$ cat src/rtl/reg_cmd_responder.sv
// Byte-framed register access bridge: parses MAGIC-led 8-byte command frames,
// issues one register strobe per frame and returns the 32-bit read value as four reply bytes.
module reg_cmd_responder #(
    parameter logic [7:0] MAGIC      = 8'hAA,
    parameter int         RD_LATENCY = 1
) (
    input  logic        clk,
    input  logic        reset,
    input  logic [7:0]  in_data,
    input  logic        in_valid,
    output logic        in_ready,
    output logic [7:0]  reply_data,
    output logic        reply_valid,
    input  logic        reply_ready,
    output logic [15:0] reg_addr,
    output logic [31:0] reg_wdata,
    output logic        reg_wr,
    output logic        reg_strobe,
    input  logic [31:0] reg_rdata,
    output logic [3:0]  state_dbg
);

    // Handshakes: a byte moves on a clk edge where valid && ready are both high;
    // the source holds data/valid until that edge, the sink may drop ready at any time.

    typedef enum logic [3:0] {
        HUNT, RX_WR, RX_A0, RX_A1, RX_V0, RX_V1, RX_V2, RX_V3,
        EXEC, WAIT, TX0, TX1, TX2, TX3
    } state_t;

    localparam logic [3:0] LAT = RD_LATENCY[3:0];

    state_t      state, state_n;
    logic [3:0]  lat_cnt, lat_cnt_n;
    logic        wr_s;
    logic [15:0] addr_s;
    logic [23:0] wdata_s;
    logic [31:0] reply_q, reply_n;
    logic [7:0]  reply_data_n;
    logic        accept, tx_go, capture;

    assign accept    = in_valid && in_ready;
    assign tx_go     = reply_valid && reply_ready;
    assign capture   = (state == WAIT) && (lat_cnt == LAT);
    assign state_dbg = state;

    always_comb begin
        state_n   = state;
        lat_cnt_n = lat_cnt;
        unique case (state)
            HUNT:   if (accept && in_data == MAGIC) state_n = RX_WR;
            RX_WR, RX_A0, RX_A1, RX_V0, RX_V1, RX_V2:
                    if (accept) state_n = state_t'(state + 4'd1);
            RX_V3:  if (accept) state_n = EXEC;
            EXEC: begin
                state_n   = WAIT;
                lat_cnt_n = 4'd1;
            end
            WAIT: begin
                if (capture) state_n = TX0;
                else         lat_cnt_n = lat_cnt + 4'd1;
            end
            TX0, TX1, TX2: if (tx_go) state_n = state_t'(state + 4'd1);
            TX3:    if (tx_go) state_n = HUNT;
            default: state_n = HUNT;
        endcase
    end

    // The reply byte is registered, so on the capture edge it must come from reg_rdata itself.
    always_comb begin
        reply_n = capture ? reg_rdata : reply_q;
        unique case (state_n)
            TX0:     reply_data_n = reply_n[7:0];
            TX1:     reply_data_n = reply_n[15:8];
            TX2:     reply_data_n = reply_n[23:16];
            TX3:     reply_data_n = reply_n[31:24];
            default: reply_data_n = 8'h00;
        endcase
    end

    always_ff @(posedge clk or posedge reset) begin
        if (reset) begin
            state       <= HUNT;
            lat_cnt     <= 4'd0;
            wr_s        <= 1'b0;
            addr_s      <= 16'h0000;
            wdata_s     <= 24'h000000;
            reply_q     <= 32'h00000000;
            in_ready    <= 1'b1;
            reply_valid <= 1'b0;
            reply_data  <= 8'h00;
            reg_strobe  <= 1'b0;
            reg_wr      <= 1'b0;
            reg_addr    <= 16'h0000;
            reg_wdata   <= 32'h00000000;
        end else begin
            state       <= state_n;
            lat_cnt     <= lat_cnt_n;
            reply_q     <= reply_n;
            in_ready    <= (state_n <= RX_V3);
            reply_valid <= (state_n >= TX0);
            reply_data  <= reply_data_n;
            reg_strobe  <= (state_n == EXEC);
            if (accept) begin
                unique case (state)
                    RX_WR:   wr_s           <= in_data[0];
                    RX_A0:   addr_s[7:0]    <= in_data;
                    RX_A1:   addr_s[15:8]   <= in_data;
                    RX_V0:   wdata_s[7:0]   <= in_data;
                    RX_V1:   wdata_s[15:8]  <= in_data;
                    RX_V2:   wdata_s[23:16] <= in_data;
                    default: ;
                endcase
            end
            // Register-side fields only move at the EXEC edge so they stay stable for the whole access.
            if (accept && state == RX_V3) begin
                reg_wr    <= wr_s;
                reg_addr  <= addr_s;
                reg_wdata <= {in_data, wdata_s};
            end
        end
    end

endmodule

$ cat config.mk
export PLATFORM = ihp-sg13g2
export DESIGN_NAME = reg_cmd_responder
export DESIGN_NICKNAME = d
export VERILOG_FILES = /design/src/rtl/reg_cmd_responder.sv
export SDC_FILE = /design/constraint.sdc
export NUM_CORES = 1
export LEC_CHECK = 0
export ABC_CLOCK_PERIOD_IN_PS = 3600
export BUFFER_PORTS_ARGS = -buffer_cell sg13g2_buf_2
export CAP_MARGIN = 20
export CORE_MARGIN = 20
export CORE_UTILIZATION = 50
export CTS_CLUSTER_DIAMETER = 150
export DETAILED_ROUTE_END_ITERATION = 7
export GPL_ROUTABILITY_DRIVEN = 1
export HOLD_SLACK_MARGIN = 0.15
export PLACE_DENSITY = 0.75
export SLEW_MARGIN = 20
export SYNTH_ARGS = -nofsm -noshare
export SYNTH_HDL_FRONTEND = slang
export SYNTH_SLANG_ARGS = --single-unit
$ cat constraint.sdc
create_clock -name clk -period 3.6 [get_ports clk]
set_clock_uncertainty 0.15 [all_clocks]
set_input_delay 0.18 -clock clk [delete_from_list [all_inputs] [get_ports clk]]
set_output_delay 0.18 -clock clk [all_outputs]
set_load 0.05 [all_outputs]
==> results.py, run 1 <==
metrics = {
    "critical_path": {
        "r2r.worst_path.cells": 6,
        "reg2reg_slack_ns": 1.49,
        "crit_arrival_ns": 2.24,
        "worstSetupStartpoint": "in_valid",
        "crit_family": "buffers and inverters",
        "slowest_delay_ns": 0.61,
        "cp.depth": 8,
        "critPathBufInv": 4,
        "crit_fanout": 8,
        "setup.worst_path.class": "in2reg",
        "cp-end-kind": "flip-flop",
        "cp_common_cell": "buf_2",
        "regToRegStartpoint": "state_dbg[2]$_DFF_PP0_",
        "startpoint_type": "primary input",
        "r2r-end": "reg_wdata[26]$_DFFE_PP0P_",
        "crit_chain": "dlygate4sd3_1, buf_2, nor2b_1, nand2_1, nor4_1, buf_2, buf_1, mux2_1",
        "required_ns": 3.70,
        "crit_path_top_delay_cell": "nor4_1",
        "cp-endpoint": "reg_wdata[26]$_DFFE_PP0P_",
    },
    "place": {
        "placed_area_um2": 11500,
        "gp_congestion": 0.532,
        "hpwl_um": 14200,
        "io_buffers": 107,
    },
    "synth": {
        "synth_area_um2": 10700,
        "yosys_warnings": 1,
        "synth_top_flop_cell": "dfrbpq_1",
        "synth_top_cell_area_share_pct": 64.6,
        "synth.distinct_cells": 29,
        "synth_cells": 418,
        "synth_top_cell_by_area": "dfrbpq_1",
        "post_synth.cell_area_avg_um2": 25.6,
        "synth_seq_cells": 141,
        "syn-num-nets": 462,
        "synth.area.top_cells": "dfrbpq_1 (65%), mux2_1 (18%), mux2_2 (2.6%)",
        "ys_seq_area_share_pct": 64.6,
    },
    "power_and_ir_drop": {
        "p_clk_share_pct": 28.7,
        "power_mw": 6.57,
        "peakVddDrop_mv": 3.71,
        "swShare_pct": 24.2,
        "p_leak_nw": 540,
        "switching_power_mw": 1.59,
        "seq_power_share_pct": 49.8,
        "power.density_nw_per_um2": 473,
        "p_int_mw": 4.98,
        "p_comb_share_pct": 21.5,
    },
    "route": {
        "drt-metal2-wl_um": 10700,
        "drc": 0,
        "wl_metal3_um": 9030,
        "wl_per_cell_um": 31.2,
        "drt_iter0_drc": 148,
        "first_pass_iters": 4,
        "wl_metal4_um": 347,
        "vias_per_cell": 5.98,
        "wl_um": 20100,
        "vias": 3854,
        "dr.max_layer_used": "Metal5",
        "ant_nets": 0,
    },
    "final_layout": {
        "area_delta_synth_final_pct": 29.7,
        "finalNetCount": 678,
        "finish.instance_area_um2": 13900,
        "diodes": 0,
        "multi_input_area_um2": 3320,
        "seq_area_um2": 6910,
        "drive_above_1_share_pct": 27.1,
        "fillers": 847,
        "fin_util_pct": 68.0,
    },
    "clock_tree": {
        "tritoncts": "done",
        "path_clk_slew_ns": 0.02,
        "cts-htree-levels": 5,
        "clk_latency_ns": 0.37,
        "cts_buffer_depth": 3,
        "numClockSinks": 141,
        "cts_resized": 0,
        "numCtsBuffers": 49,
        "postCtsHoldBufs": 46,
        "cts_setup_buffers": 0,
        "cts_root_buf": "buf_8",
    },
    "sta": {
        "grt_setup_unrepaired": "false",
        "layout_min_cycle_time_ns": 2.14,
        "setup_tns_ns": 0,
        "final_max_slew_viol_count": 0,
        "timing.fmax_mhz": 466,
        "timing.final.crit_share_pct": 59.6,
        "hold_viol": 0,
        "drv_fanout": 1,
        "tightest_slew_ns": 0.825,
        "setup_violations": 0,
        "maxSlewHeadroom_pct": 67.1,
    },
    "die": {
        "boundaryPins": 108,
        "num_rows": 37,
        "taps": 0,
        "die_height_um": 186,
        "die_width_um": 186,
        "core_area_um2": 20400,
        "die_area_um2": 34700,
        "initial_core_util_pct": 52.4,
    },
    "global_routing": {
        "grt_pass1_wl_um": 30600,
        "first_global_vias": 4284,
        "grt_start_max_net_pins": 17,
        "grt_antenna_before_repair": 0,
        "overflow": 0,
        "grtUsageTotal_pct": 7.96,
    },
    "job": {
        "maxCapViolations": 0,
    },
    "hold_path": {
        "hp-start": "wdata_s[1]$_DFFE_PP0P_",
        "min_path_type": "reg2reg",
    },
    "run_status": {
        "violations": "fanout limit",
        "outcome": "complete, but fails checks",
    },
}
## area by class of cell
class | count | area share, %
clock buffers | 49 | 10.8
clock inverters | 13 | 0.510
inverters | 8 | 0.314
multi-input cells | 239 | 23.9
flip-flops and latches | 141 | 49.8
repair buffers | 195 | 14.6
## placed cells by master (no fill, tap or decap), types with 11 or more instances in the layout
cell	netlist	final
buf_1	13	41
buf_16	1	16
buf_2	6	108
buf_8	10	33
dfrbpq_1	141	141
dlygate4sd3_1	0	46
inv_1	8	21
mux2_1	108	108
mux2_2	14	14
nand2_1	34	34
nand4_1	11	11
o21ai_1	13	13
## power groups by stage
stage	sequential, mW	clock [mW]	combinational (mW)
2_1_floorplan	3.64	0	0.660
3_3_place_gp	3.27	0	1.35
3_5_place_dp	3.29	0	1.37
4_1_cts	3.28	1.90	1.43
5_1_grt	3.33	1.98	1.51
6_report	3.27	1.88	1.41
## kinds of logic after synthesis
kind of cell / Yosys count / share of synthesized area [%]
AO/OA/AOI/OAI: 32 / 3.02
XOR/XNOR: 1 / 0.136
buffers and inverters: 38 / 4.43
flip-flops: 141 / 64.6
multiplexers: 122 / 20.9
AND/OR/NAND/NOR: 84 / 6.94
## routing by layer
metal | vias up | GRT usage [%]
Metal2 | 1761 | 20.1
Metal1 | 2029 | -
Metal4 | 4 | 0.0392
Metal3 | 60 | 12.5
Metal5 | - | 0
## metrics by stage
stage	worst slack [ns]	instances	hold slack (ns)
after floorplan	0.656	418	0.144
after global placement	1.46	537	0.155
after detailed placement	1.43	537	0.159
after CTS	1.44	645	0.161
after global routing	1.27	645	0.161
final	1.46	645	0.161
## cell usage after synthesis (3+ instances only)
cell and number:
a22oi_1 9, dfrbpq_1 141, buf_1 13, nor2_1 8, nand2b_1 3, nand2_1 34
inv_1 8, o21ai_1 13, nor2b_1 7, buf_8 10, mux2_1 108, a21o_1 3
a21oi_1 6, nor3_1 5, mux2_2 14, nand4_1 11, buf_2 6, nand3_1 5
## registers in the layout, indices dropped and copies added (netlist names)
name and count:
reply_q 32, wr_s 1, reg_addr 16, addr_s 16
reg_wdata 32, wdata_s 24, in_ready 1, state_dbg 4
lat_cnt 4, reg_strobe 1, reg_wr 1, reply_data 8
reply_valid 1
## worst min-delay path by stage
stage | to | slack [ns] | depth (start not counted)
finish | reg_wdata[1]$_DFFE_PP0P_ | 0.16 | 1
floorplan | lat_cnt[2]$_DFFE_PP0P_ | 0.14 | 1
global route | reg_wdata[1]$_DFFE_PP0P_ | 0.16 | 1
detailed placement | reg_wr$_DFFE_PP0P_ | 0.16 | 1
CTS | reg_wdata[1]$_DFFE_PP0P_ | 0.16 | 1
global placement | reg_addr[14]$_DFFE_PP0P_ | 0.16 | 1
Power figures use the tool's default switching activity.
==> run 2: changes to the inputs <==
ABC_CLOCK_PERIOD_IN_PS = 1900   (was 3600)
PLACE_DENSITY = 0.78   (was 0.75)
clock period = 1.9 ns   (was 3.6 ns; I/O delays follow)
==> run 2 against run 1 <==
  * The flow still finishes with violations (fanout limit)
  * Total power rose by 91%
  * Die area did not move
  * Register-to-register slack got worse by 1.2 ns
  * Largest cell class unchanged
==> results.py, run 2 (synthesis gave the netlist of run 1 again) <==
metrics = {
    "final_layout": {
        "drive_above_1_share_pct": 26.7,
        "fin_util_pct": 69.9,
        "reg_top3": "reg_wdata x32, reply_q x32, wdata_s x24",
        "stdcell_count": 670,
        "diodes": 0,
        "finish.instance_area_um2": 14300,
        "layout_commonest_cell": "dfrbpq_1",
        "area_delta_synth_final_pct": 33.3,
        "finalNetCount": 703,
        "final_cell_mix": "dfrbpq_1 (141), buf_2 (110), mux2_1 (108)",
    },
    "power_and_ir_drop": {
        "p_comb_share_pct": 21.5,
        "swShare_pct": 24.7,
        "power_mw": 12.5,
        "switching_power_mw": 3.09,
        "peakVddDrop_mv": 8.44,
        "power.density_nw_per_um2": 878,
        "p_leak_nw": 527,
        "seq_power_share_pct": 49.8,
        "p_clk_share_pct": 28.7,
        "p_int_mw": 9.43,
    },
    "sta": {
        "setup_tns_ns": 0,
        "timing.final.crit_share_pct": 87.4,
        "timing.fmax_mhz": 603,
        "hold_viol": 0,
        "final_max_slew_viol_count": 0,
        "setup_violations": 0,
        "layout_min_cycle_time_ns": 1.66,
        "drv_fanout": 1,
        "tightest_slew_ns": 0.370,
        "maxSlewHeadroom_pct": 85.2,
        "grt_setup_unrepaired": "false",
    },
    "route": {
        "wl_metal3_um": 9410,
        "wl_metal4_um": 330,
        "ant_nets": 0,
        "wl_per_cell_um": 33.1,
        "vias": 4101,
        "drt_iter0_drc": 160,
        "first_pass_iters": 4,
        "vias_per_cell": 6.12,
        "drt-metal2-wl_um": 12400,
        "drc": 0,
        "wl_um": 22200,
    },
    "place": {
        "placed_area_um2": 11600,
        "gp_congestion": 0.538,
        "io_buffers": 107,
        "hpwl_um": 14200,
        "dp.cells": 541,
    },
    "die": {
        "die_area_um2": 34700,
        "die_height_um": 186,
        "num_rows": 37,
        "taps": 0,
        "core_area_um2": 20400,
        "die_width_um": 186,
        "initial_core_util_pct": 52.4,
        "boundaryPins": 108,
    },
    "run_status": {
        "violations": "fanout limit",
        "outcome": "complete, but fails checks",
    },
    "clock_tree": {
        "numCtsBuffers": 49,
        "path_clk_slew_ns": 0.03,
        "cts_root_buf": "buf_8",
        "clk_latency_ns": 0.37,
        "cts-htree-levels": 5,
        "numClockSinks": 141,
        "cts_buffer_depth": 3,
        "cts_resized": 0,
        "tritoncts": "done",
    },
    "global_routing": {
        "grtUsageTotal_pct": 8.64,
        "grt_start_max_net_pins": 17,
        "grt_antenna_before_repair": 0,
        "grt_pass1_wl_um": 32900,
        "first_global_vias": 4353,
        "overflow": 0,
    },
    "hold_path": {
        "min_path_type": "in2reg",
    },
    "critical_path": {
        "crit_fanout": 8,
        "required_ns": 1.96,
        "setup.worst_path.class": "reg2reg",
        "cp-end-kind": "flip-flop",
        "startpoint_type": "flip-flop",
        "crit_arrival_ns": 1.72,
    },
    "job": {
        "maxCapViolations": 0,
    },
}
run 2: final cells by class:
class,count,area [um^2]
sequential,141,6910
fill,825,6140
multi-input combinational,239,3320
timing repair buffer,220,2420
clock buffer,49,1500
clock inverter,13,70.8
inverter,8,45.4
run 2: repair_timing:
| item | CTS | global route |
|---|---|---|
| hold buffers | 66 | 1 |
| setup buffers | 0 | 0 |
| hold endpoints to repair | 122 | 1 |
run 2: critical path, stage by stage (launching register included):
cell      delay (ns)
dfrbpq_1        0.23
or2_1           0.18
nor4_2          0.19
buf_8           0.13
buf_1           0.21
mux2_2          0.24
nand2_1         0.05
nand4_1         0.13
run 2: path summary, 6_finish.rpt:
| kind | startpoint | endpoint | slack [ns] | cells past startpoint |
|---|---|---|---|---|
| worst min register to register | reg_wdata[20]$_DFFE_PP0P_ | reg_wdata[20]$_DFFE_PP0P_ | 0.16 | 1 |
| worst min-delay path | reg_rdata[30] | reply_q[30]$_DFF_PP0_ | 0.16 | 3 |
| worst max-delay path | state_dbg[1]$_DFF_PP0_ | reply_data[1]$_DFF_PP0_ | 0.24 | 7 |
| worst max register to register | state_dbg[1]$_DFF_PP0_ | reply_data[1]$_DFF_PP0_ | 0.24 | 7 |
| max in group asynchronous | reset | reply_q[20]$_DFF_PP0_ | 0.81 | 5 |
| min in group asynchronous | reset | reg_addr[7]$_DFFE_PP0P_ | 0.37 | 4 |
run 2: power groups by stage:
| stage | clock network, mW | logic (mW) | registers, mW |
|---|---|---|---|
| final | 3.60 | 2.70 | 6.23 |
| after global routing | 3.77 | 2.86 | 6.32 |
| after CTS | 3.61 | 2.70 | 6.22 |
| after detailed placement | 0 | 2.60 | 6.24 |
| after global placement | 0 | 2.55 | 6.20 |
| after floorplan | 0 | 1.25 | 6.88 |
run 2: layer usage:
metal | track usage, % | part of all wire (%) | up-vias
Metal2 | 22.8 | 56 | 1961
Metal5 | 0 | 0 | -
Metal3 | 12.8 | 42 | 69
Metal1 | - | - | 2071
Metal4 | 0.0653 | 1.5 | 0
run 2: through the flow:
stage / worst slack, ns / hold WS [ns]
floorplan: 0.218 / 0.0696
global placement: 0.387 / 0.134
detailed placement: 0.321 / 0.134
CTS: 0.330 / 0.150
global route: 0.181 / 0.152
finish: 0.240 / 0.163
